**config.mk**
```make
export PLATFORM = ihp-sg13g2
export DESIGN_NAME = reg2reg_rr_arb
export DESIGN_NICKNAME = d
export VERILOG_FILES = /design/src/rtl/reg2reg_arb_pkg.sv /design/src/rtl/reg2reg_pipe.sv /design/src/rtl/reg2reg_rr_arb.sv
export SDC_FILE = /design/constraint.sdc
export NUM_CORES = 1
export LEC_CHECK = 0
export ABC_AREA = 1
export BUFFER_PORTS_ARGS = -buffer_cell sg13g2_buf_4
export CORE_ASPECT_RATIO = 1.1
export CORE_MARGIN = 20
export CORE_UTILIZATION = 30
export CTS_BUF_LIST = sg13g2_buf_8
export DETAILED_ROUTE_END_ITERATION = 7
export HOLD_SLACK_MARGIN = 0.05
export PLACE_DENSITY = 0.53
export SLEW_MARGIN = 20
export SYNTH_ARGS = -nofsm -noshare
export SYNTH_HDL_FRONTEND = slang
export SYNTH_SLANG_ARGS = --single-unit
```
**constraint.sdc**
```tcl
create_clock -name clk -period 2.1 [get_ports clk]
set_input_delay 0.105 -clock clk [delete_from_list [all_inputs] [get_ports clk]]
set_output_delay 0.105 -clock clk [all_outputs]
set_load 0.01 [all_outputs]
```
**src/rtl/reg2reg_arb_pkg.sv**
```systemverilog
// reg2reg_arb_pkg: shared arbiter state encoding, counter width and pipeline beat type
package reg2reg_arb_pkg;
    localparam int CNT_W  = 4;
    localparam int DATA_W = 2;
    typedef enum logic [1:0] {IDLE = 2'd0, G0 = 2'd1, G1 = 2'd2} state_t;
    typedef struct packed {
        logic              vld;
        logic [DATA_W-1:0] data;
        logic              src;
    } beat_t;
endpackage

```
**src/rtl/reg2reg_pipe.sv**
```systemverilog
// reg2reg_pipe: 2-stage valid/data/src register chain
// Ports: clk; rst (sync, active-low); acc/data/src = accepted beat in;
// out_vld/out_data/out_src = beat two edges later. Data/src hold through bubbles.
import reg2reg_arb_pkg::*;
module reg2reg_pipe (
    input  logic              clk,
    input  logic              rst,
    input  logic              acc,
    input  logic [DATA_W-1:0] data,
    input  logic              src,
    output logic              out_vld,
    output logic [DATA_W-1:0] out_data,
    output logic              out_src
);
    beat_t s1, s2;
    always_ff @(posedge clk) begin
        if (!rst) begin
            s1 <= '0;
            s2 <= '0;
        end else begin
            s1 <= acc ? '{vld: 1'b1, data: data, src: src} : '{vld: 1'b0, data: s1.data, src: s1.src};
            s2 <= s1.vld ? s1 : '{vld: 1'b0, data: s2.data, src: s2.src};
        end
    end
    assign out_vld  = s2.vld;
    assign out_data = s2.data;
    assign out_src  = s2.src;
endmodule

```
**src/rtl/reg2reg_rr_arb.sv**
```systemverilog
// reg2reg_rr_arb: two-requester round-robin arbiter with hold limit feeding a 2-stage pipeline
// Ports: clk; rst (sync, active-low); req0/in0, req1/in1 = requests and data;
// gnt0/gnt1 = registered grants; out_vld/out_data/out_src = pipelined accepted data.
import reg2reg_arb_pkg::*;
module reg2reg_rr_arb #(
    parameter int HOLD_MAX = 4
) (
    input  logic              clk,
    input  logic              rst,
    input  logic              req0,
    input  logic [DATA_W-1:0] in0,
    input  logic              req1,
    input  logic [DATA_W-1:0] in1,
    output logic              gnt0,
    output logic              gnt1,
    output logic              out_vld,
    output logic [DATA_W-1:0] out_data,
    output logic              out_src
);
    state_t           state, nxt;
    logic [CNT_W-1:0] cnt, cnt_inc, cnt_nxt;
    logic             lp, acc0, acc1, hold_done;
    assign acc0      = gnt0 && req0;
    assign acc1      = gnt1 && req1;
    assign cnt_inc   = cnt + 1'b1;
    assign hold_done = cnt_inc == CNT_W'(HOLD_MAX);
    // lp names the last-served side; with both requesting from IDLE the other side wins
    always_comb begin
        nxt = state;
        unique case (state)
            IDLE:    nxt = (req0 && (!req1 || lp)) ? G0 : req1 ? G1 : IDLE;
            G0:      nxt = !req0 ? (req1 ? G1 : IDLE) : (hold_done && req1) ? G1 : G0;
            G1:      nxt = !req1 ? (req0 ? G0 : IDLE) : (hold_done && req0) ? G0 : G1;
            default: nxt = IDLE;
        endcase
        cnt_nxt = (nxt != state) ? '0 : (acc0 || acc1) ? (hold_done ? '0 : cnt_inc) : cnt;
    end
    always_ff @(posedge clk) begin
        if (!rst) begin
            state <= IDLE;
            cnt   <= '0;
            lp    <= 1'b1;
            gnt0  <= 1'b0;
            gnt1  <= 1'b0;
        end else begin
            state <= nxt;
            cnt   <= cnt_nxt;
            lp    <= (nxt != state && nxt != IDLE) ? (nxt == G1) : lp;
            gnt0  <= nxt == G0;
            gnt1  <= nxt == G1;
        end
    end
    reg2reg_pipe u_pipe (
        .clk      (clk),
        .rst      (rst),
        .acc      (acc0 || acc1),
        .data     (acc1 ? in1 : in0),
        .src      (acc1),
        .out_vld  (out_vld),
        .out_data (out_data),
        .out_src  (out_src)
    );
endmodule

```
==> results of run 1 <==
synth_stat cells (2+ instances only):
cell      number
nand2_1       17
nand2_2        5
nand3_1        6
and2_1         2
inv_1          9
nand2b_1       4
o21ai_1        6
dfrbpq_1      15
nor3_1         2
inv_2          3
a21oi_1        9
nor2_1        12
metrics by stage:
step	hold slack [ns]	std cells	utilization (%)	worst slack, ns
after floorplan	0.188	109	-	1.10
after global placement	0.281	122	38.4	0.933
after detailed placement	0.289	122	38.4	0.912
after CTS	0.146	128	41.3	0.894
after global routing	0.153	128	41.3	0.758
final	0.146	128	41.3	0.922
area by class of cell:
type / instances / area (sq um) / area share, %
Sequential cell: 15 / 735 / 40.7
Multi-Input combinational cell: 67 / 579 / 32.1
Timing Repair Buffer: 13 / 189 / 10.5
Clock buffer: 5 / 118 / 6.53
Tie cell: 15 / 109 / 6.03
Inverter: 12 / 70.8 / 3.92
Clock inverter: 1 / 5.44 / 0.302
layout by cell type, fill, tap and decap left out:
master     n
nand4_1    1
and2_1     2
nor2_1    12
nor3_1     2
nand2_2    5
tiehi     15
nor2_2     1
nand3_1    6
xor2_1     1
o21ai_1    6
nand2b_1   4
inv_1     10
nand2_1   17
buf_8      5
buf_4     13
a21oi_1    9
xnor2_1    1
dfrbpq_1  15
inv_2      3
power by group through the flow:
stage | Combinational (uW) | Sequential [uW] | Clock, uW
finish | 72.3 | 415 | 259
global route | 82.7 | 416 | 275
CTS | 73.0 | 415 | 263
detailed placement | 72.4 | 418 | 0
global placement | 72.4 | 418 | 0
floorplan | 43.6 | 417 | 0
cells by family after synthesis:
kind of cell           count (synthesis)  synth area share [%]
AO/OA/AOI/OAI                         15                  9.78
XOR/XNOR                               2                  2.09
buffers and inverters                 12                  5.08
flip-flops                            15                  52.8
other                                  1                 0.522
AND/OR/NAND/NOR                       50                  29.7
metal layers:
metal	vias to the layer above	part of all wire [%]	track usage, %
Metal5	-	0	0
Metal4	0	0.45	0
Metal3	4	44	4.99
Metal2	268	55	7.78
Metal1	365	-	-
tightest hold or removal path: cells and delay by family:
kind / cells / cell delay, ns
buffers and inverters: 2 / 0.11
and+or+nand+nor: 1 / 0.04
sequential cells by signal, indices dropped and copies added, names as in the netlist:
register and count:
u_pipe.out_data 2, u_pipe.s1 4, cnt 4, state 1, u_pipe.out_vld 1, lp 1, gnt1 1, u_pipe.out_src 1
how the worst min path moves through the flow:
stage,from,endpoint,slack (ns),cells after the start
2_1_floorplan,rst,u_pipe.out_vld,0.19,2
3_3_place_gp,lp,lp,0.28,2
3_5_place_dp,lp,lp,0.29,2
4_1_cts,rst,u_pipe.out_vld,0.15,3
5_1_grt,req1,gnt1,0.15,3
6_report,rst,u_pipe.out_vld,0.15,3
==> flow_metrics.py, run 1 <==
metrics = {
    "clock_network": {
        "cts_resized": 0,
        "cts.sinks": 15,
        "clock_path_buffers": 2,
        "clkTransAtPathRegs_ns": 0.03,
        "cts_buffers": 5,
        "hold_buffers": 0,
        "cts_setup_buffers": 0,
        "clk_latency_ns": 0.14,
        "cts_tree": "built",
        "cts_max_level": 2,
        "clock-root-buffer": "buf_8",
    },
    "floorplan": {
        "floorplan.initialDensity_pct": 31.8,
        "pin_count": 14,
        "fp.dieH_um": 111,
        "die_w_um": 105,
        "dieArea_sq_um": 11700,
        "rows": 18,
        "core_sq_um": 4380,
        "tap_cells": 0,
    },
    "place": {
        "io_buffers": 13,
        "dpl-instance-area_sq_um": 1680,
        "gp_congestion": 0.491,
        "dpl.hpwl_um": 1770,
    },
    "worst_setup_path": {
        "end_kind": "flop",
        "timing.rr.start": "gnt1",
        "critical_path_arrival_ns": 1.19,
        "crit_required_ns": 2.11,
        "startpoint_type": "flop",
        "crit_slowest_cell": "dfrbpq_1",
        "timing.critical_path.from": "gnt1",
        "path_delay_family": "simple AND/OR/NAND/NOR gates",
        "r2r_slack_ns": 0.92,
        "crit_buf_inv": 1,
        "max_stage_delay_ns": 0.24,
        "endpoint": "cnt[3]",
        "reg2reg_to": "cnt[3]",
        "r2r_cells": 7,
        "crit_top_cell": "nor2_1",
        "crit_fanout": 7,
        "worstPathCellList": "nand2_2 > o21ai_1 > inv_2 > nor2_1 > nand2_1 > xor2_1 > nor2_1",
        "crit_cells": 7,
        "crit_type": "reg -> reg",
    },
    "grt": {
        "grt_antenna_before_repair": 0,
        "grt_use_total_pct": 3.10,
        "grt_pass1_wl_um": 3830,
        "first_global_vias": 696,
        "grt_max_degree": 9,
        "gr-total-overflow": 0,
    },
    "detailed_routing": {
        "wl_metal2_um": 1230,
        "dr_wl_metal3_um": 987,
        "vias": 637,
        "drt_iter0_drc": 13,
        "drt_wl_total_um": 2230,
        "first_pass_iters": 3,
        "drtAntennaViolNets": 0,
        "vias_per_cell": 4.98,
        "drc": 0,
        "detail_route.wl_per_cell_um": 17.4,
        "wl_metal4_um": 10,
    },
    "timing": {
        "hold_viol_final": 0,
        "tightest_slew_ns": 0.208,
        "finalCritPeriodShare_pct": 56.1,
        "fmaxAchievable_ghz": 0.849,
        "finalSetupViolations": 0,
        "maxSlewViolCount": 0,
        "finClkSkew_ns": 0.00267,
        "fin_crit_ns": 1.18,
        "drv_fanout": 0,
        "max-slew-margin-rel_pct": 91.7,
        "finalSetupTns_ns": 0,
        "rsz0062_at_grt": "false",
    },
    "synth": {
        "synthTopCellsByArea": "dfrbpq_1, nand2_1, nor2_1",
        "synth.distinct_cells": 17,
        "synth_area_per_cell_sq_um": 14.6,
        "ys_ff_latch": 15,
        "synth.largest_area_cell": "dfrbpq_1",
        "ys_seq_area_share_pct": 52.8,
        "postSynthCellCount": 95,
        "syn_area_sq_um": 1390,
        "yosysWarnings": 1,
        "yosysTopAreaCellShare_pct": 52.8,
        "synth_ff_type": "dfrbpq_1",
    },
    "cells_and_area": {
        "nets": 137,
        "fillers": 286,
        "drive_above_1_share_pct": 21.1,
        "final_area_sq_um": 1810,
        "antenna_cells": 0,
        "syn_to_final_growth_pct": 29.7,
    },
    "power": {
        "total_leakage_power_uw": 0.168,
        "peakVddDrop_v": 0.00135,
        "p_clk_share_pct": 34.7,
        "p_total_uw": 746,
        "p_comb_share_pct": 9.7,
        "power_switching_uw": 131,
        "seqPwrFrac_pct": 55.6,
        "pwr_density_cell_nw_per_um2": 413,
        "p_int_uw": 615,
        "switching_share_pct": 17.5,
    },
    "status": {
        "outcome": "finished clean",
    },
    "min_path": {
        "hold_class": "in -> reg",
    },
    "job": {
        "maxCapViolations": 0,
    },
}
Note: power is estimated with default switching activity, not from simulation.
==> inputs of run 2 (changes only) <==
- clock period: 2.1 -> 1.1 ns (I/O delays scaled with it)
==> run 2 against run 1 <==
The flow now finishes with violations (negative setup slack). Clock-buffer cell count unchanged. Global-route usage grew 0.28 points. Power increased by 95%. Via count increased by 8.9%. Final area increased by 8.5%. Worst hold slack got worse by 0.049 ns. Core utilization is 3.5 points higher. Routed wire length rose by 14%. Sequential share of layout area shrank 2.8 points. Sequential power is 91% higher. Critical path type unchanged. Largest power group unchanged.
==> flow_metrics.py, run 2 (synthesis results as in run 1) <==
metrics = {
    "detailed_routing": {
        "drtAntennaViolNets": 0,
        "drc": 0,
        "first_pass_iters": 4,
        "vias": 694,
        "drt_wl_total_um": 2540,
        "detail_route.wl_per_cell_um": 17.6,
        "vias_per_cell": 4.82,
        "drt_iter0_drc": 67,
    },
    "cells_and_area": {
        "antenna_cells": 0,
        "final_area_sq_um": 1960,
        "syn_to_final_growth_pct": 40.8,
        "drive_above_1_share_pct": 25.7,
        "mostFrequentLayoutCell": "nand2_1",
        "fillers": 275,
        "layout_common_cells": "nand2_1, tiehi, buf_4, buf_1, dfrbpq_1",
        "final_util_pct": 44.8,
        "nets": 153,
    },
    "floorplan": {
        "dieArea_sq_um": 11700,
        "core_sq_um": 4380,
        "tap_cells": 0,
        "fp.dieH_um": 111,
        "rows": 18,
        "pin_count": 14,
        "die_w_um": 105,
        "floorplan.initialDensity_pct": 31.8,
    },
    "grt": {
        "grt_use_total_pct": 3.38,
        "grt_max_degree": 9,
        "grt_pass1_wl_um": 4200,
        "gr-total-overflow": 0,
        "grt_antenna_before_repair": 0,
        "first_global_vias": 727,
    },
    "place": {
        "dp_slack_ns": -0.0479,
        "dpl-instance-area_sq_um": 1740,
        "io_buffers": 13,
        "dpl.hpwl_um": 1780,
        "gp_congestion": 0.488,
    },
    "clock_network": {
        "clk_latency_ns": 0.14,
        "clock_path_buffers": 2,
        "clock-root-buffer": "buf_8",
        "cts.sinks": 15,
        "cts_buffers": 5,
        "cts_max_level": 2,
        "cts_tree": "built",
        "clkTransAtPathRegs_ns": 0.02,
    },
    "worst_setup_path": {
        "startpoint_type": "flop",
        "end_kind": "flop",
        "critical_path_arrival_ns": 1.14,
        "crit_required_ns": 1.11,
        "max_stage_delay_ns": 0.18,
        "crit_top_cell": "nand2_2",
        "worstPathCellList": "nand2_2 > inv_2 > nand3_1 > nand2_1 > nand3_1 > nand2_2 > nand2_2 > nand2_2 > nand3_1 > buf_4 > nor3_2",
        "crit_fanout": 4,
        "crit_type": "reg -> reg",
        "crit_slowest_cell": "dfrbpq_1",
    },
    "timing": {
        "finalCritPeriodShare_pct": 103,
        "max-slew-margin-rel_pct": 93.7,
        "fmaxAchievable_ghz": 0.883,
        "drv_fanout": 0,
        "maxSlewViolCount": 0,
        "finClkSkew_ns": 0.00292,
        "finalSetupViolations": 4,
        "worst_slack_ns": -0.0319,
        "hold_viol_final": 0,
        "tightest_slew_ns": 0.157,
        "rsz0062_at_grt": "true",
        "fin_crit_ns": 1.13,
    },
    "power": {
        "total_leakage_power_uw": 0.161,
        "pwr_density_cell_nw_per_um2": 744,
        "p_total_uw": 1460,
        "peakVddDrop_v": 0.00354,
    },
    "status": {
        "violations": "negative setup slack",
        "outcome": "finished with violations",
    },
    "min_path": {
        "hold_class": "in -> reg",
    },
    "job": {
        "maxCapViolations": 0,
    },
}
-- run 2: changes by cell type in the layout (fill, tap and decap cells not counted) --
cell / before / now
buf_4: 13 / 14
nor2_1: 12 / 10
dfrbpq_1: 15 / 11
buf_2: 0 / 1
nor2_2: 1 / 3
nor3_1: 2 / 0
buf_1: 0 / 14
dfrbpq_2: 0 / 4
nor3_2: 0 / 2
-- run 2: cell type report --
type,count,area (sq um),share of cell area [%]
Multi-Input combinational cell,67,601,30.6
Clock buffer,5,118,6.02
Tie cell,15,109,5.56
Sequential cell,15,742,37.9
Inverter,12,70.8,3.61
Clock inverter,1,5.44,0.278
Timing Repair Buffer,29,314,16.0
-- run 2: through the flow --
stage,TNS (ns),hold slack [ns],cells
2_1_floorplan,0,0.138,109
3_3_place_gp,0,0.239,130
3_5_place_dp,-0.0767,0.241,130
4_1_cts,0,0.0971,143
5_1_grt,-0.705,0.104,144
6_report,-0.0707,0.0975,144
-- run 2: final timing paths --
| kind | from | end | slack [ns] | cells after the start |
|---|---|---|---|---|
| max | cnt[0] | cnt[2] | -0.03 | 11 |
| min | rst | u_pipe.out_vld | 0.1 | 3 |
| max reg2reg | cnt[0] | cnt[2] | -0.03 | 11 |
| min reg2reg | u_pipe.s1[2] | u_pipe.out_data[1] | 0.29 | 2 |
-- run 2: layer usage --
layer	global-route usage (%)	vias up	wire length [um]
Metal5	0	-	0
Metal3	5.05	10	1070
Metal2	9.00	286	1450
Metal4	0	0	23
Metal1	-	398	-
-- run 2: critical path, delay by kind of cell (launching register included) --
family	cells	cell delay (ns)
AND/OR/NAND/NOR	9	0.68
buffers and inverters	2	0.14
flip-flops	1	0.18
-- run 2: what timing repair did --
action,4_1_cts,5_1_grt
setup endpoints to repair,3,6
hold buffers,0,0
setup buffers,7,4
gates resized for setup,1,8
pin swaps,4,5
endpoints found under the hold margin,0,0
-- run 2: where the power goes --
group | total (uW) | switching [uW] | internal [uW]
Clock | 495 | 159 | 336
Sequential | 792 | 13.9 | 778
Combinational | 171 | 91.1 | 79.6
==> inputs of run 3 (changes only) <==
- PLACE_DENSITY: 0.53 -> unset
- PLACE_DENSITY_LB_ADDON: unset -> 0.15
- clock period: 1.1 -> 1.5 ns (I/O delays scaled with it)
==> run 3 against run 2 <==
The flow now finishes without violations. Die area unchanged. Register-to-register slack better by 0.38 ns. Critical path type unchanged. Final area down 7.9%. Cell count down 11%. Sequential share of layout area up 2.8 points. First-iteration DRC count down 55%. Critical path depth down 4. Power down 28%. Clock-buffer cell count unchanged. Largest cell class unchanged. Clock power down 26%. Routed wire length down 14%.
==> flow_metrics.py, run 3 (synthesis results as in run 1) <==
metrics = {
    "status": {
        "outcome": "finished clean",
    },
    "job": {
        "maxCapViolations": 0,
    },
    "place": {
        "dpl.hpwl_um": 1750,
        "gp_congestion": 0.495,
        "io_buffers": 13,
        "dp_slack_ns": 0.348,
    },
    "cells_and_area": {
        "layout_common_cells": "nand2_1, dfrbpq_1, tiehi",
        "mostFrequentLayoutCell": "nand2_1",
        "nets": 137,
        "final_util_pct": 41.3,
        "antenna_cells": 0,
        "syn_to_final_growth_pct": 29.7,
        "drive_above_1_share_pct": 21.1,
        "fillers": 288,
    },
    "power": {
        "switching_share_pct": 17.8,
        "power_switching_uw": 186,
        "peakVddDrop_v": 0.00744,
        "total_leakage_power_uw": 0.168,
        "pwr_density_cell_nw_per_um2": 580,
        "p_total_uw": 1050,
        "seqPwrFrac_pct": 55.4,
        "p_int_uw": 861,
        "p_comb_share_pct": 9.7,
        "p_clk_share_pct": 34.9,
    },
    "worst_setup_path": {
        "crit_type": "reg -> reg",
        "reg2reg_to": "cnt[3]",
        "crit_required_ns": 1.51,
        "timing.rr.start": "gnt1",
        "r2r_slack_ns": 0.35,
        "r2r_cells": 7,
        "critical_path_arrival_ns": 1.17,
        "startpoint_type": "flop",
        "crit_fanout": 7,
        "end_kind": "flop",
    },
    "detailed_routing": {
        "drt_wl_total_um": 2190,
        "detail_route.wl_per_cell_um": 17.1,
        "drt_iter0_drc": 30,
        "drc": 0,
        "vias": 628,
        "vias_per_cell": 4.91,
        "drtAntennaViolNets": 0,
        "first_pass_iters": 3,
    },
    "clock_network": {
        "clock-root-buffer": "buf_8",
        "clk_latency_ns": 0.14,
        "clkTransAtPathRegs_ns": 0.02,
        "cts_resized": 0,
        "hold_buffers": 0,
        "cts_setup_buffers": 0,
        "cts.sinks": 15,
        "clock_path_buffers": 2,
        "cts_max_level": 2,
        "cts_tree": "built",
        "cts_buffers": 5,
    },
    "timing": {
        "max-slew-margin-rel_pct": 91.6,
        "hold_viol_final": 0,
        "rsz0062_at_grt": "false",
        "finClkSkew_ns": 0.00223,
        "worst_slack_ns": 0.346,
        "fmaxAchievable_ghz": 0.866,
        "finalSetupViolations": 0,
        "maxSlewViolCount": 0,
        "drv_fanout": 0,
        "tightest_slew_ns": 0.212,
        "finalCritPeriodShare_pct": 76.9,
        "fin_crit_ns": 1.15,
        "finalSetupTns_ns": 0,
    },
    "floorplan": {
        "fp.dieH_um": 111,
        "floorplan.initialDensity_pct": 31.8,
        "dieArea_sq_um": 11700,
        "core_sq_um": 4380,
        "die_w_um": 105,
        "rows": 18,
        "pin_count": 14,
        "tap_cells": 0,
    },
    "grt": {
        "grt_max_degree": 9,
        "grt_use_total_pct": 3.03,
        "grt_pass1_wl_um": 3650,
        "grt_antenna_before_repair": 0,
        "first_global_vias": 634,
        "gr-total-overflow": 0,
    },
    "min_path": {
        "hold_end": "u_pipe.out_vld",
        "whs_path_depth": 3,
        "hold_start": "rst",
        "hold_class": "in -> reg",
    },
}
-- run 3: cell types whose count changed in the layout (fill, tap and decap cells not counted), sizes merged --
cell / previous run / this run
buf: 34 / 18
-- run 3: worst max path at each step --
stage | slack [ns] | depth (start not counted) | end | start
4_1_cts | 0.34 | 10 | cnt[2] | cnt[0]
3_5_place_dp | 0.35 | 7 | cnt[3] | gnt1
2_1_floorplan | 0.50 | 8 | cnt[1] | gnt1
5_1_grt | 0.18 | 7 | cnt[3] | gnt1
6_report | 0.35 | 7 | cnt[3] | gnt1
3_3_place_gp | 0.36 | 7 | cnt[3] | gnt1
-- run 3: per-stage QoR --
stage,instance area [sq um],hold WS [ns],std cells
after floorplan,1490,0.158,109
after global placement,1680,0.257,122
after detailed placement,1680,0.258,122
after CTS,1810,0.112,128
after global routing,1810,0.117,128
final,1810,0.116,128
-- run 3: area by class of cell --
class                      instances  area [sq um]  area share [%]
clock buffer                       5           118            6.53
clock inverter                     1          5.44           0.302
inverter                          12          70.8            3.92
multi-input combinational         67           579            32.1
sequential                        15           735            40.7
tie                               15           109            6.03
timing repair buffer              13           189            10.5
-- run 3: power by group through the flow --
stage	sequential (uW)	combinational (uW)	clock [uW]
6_report	581	101	366
5_1_grt	583	114	392
4_1_cts	581	101	375
3_5_place_dp	585	100	0
3_3_place_gp	585	101	0
2_1_floorplan	584	61.1	0
-- run 3: critical path, stage by stage (launching register included) --
cell and delay [ns]:
dfrbpq_1 0.24, nand2_2 0.13, o21ai_1 0.13, inv_2 0.12, nor2_1 0.13, nand2_1 0.10, xor2_1 0.11, nor2_1 0.06
-- run 3: per-layer routing --
layer   share of wire (%)  track usage, %  routed length [um]
Metal5                  0               0                   0
Metal2                 54            7.65                1180
Metal3                 46            4.83                1010
Metal4                  0               0                   0
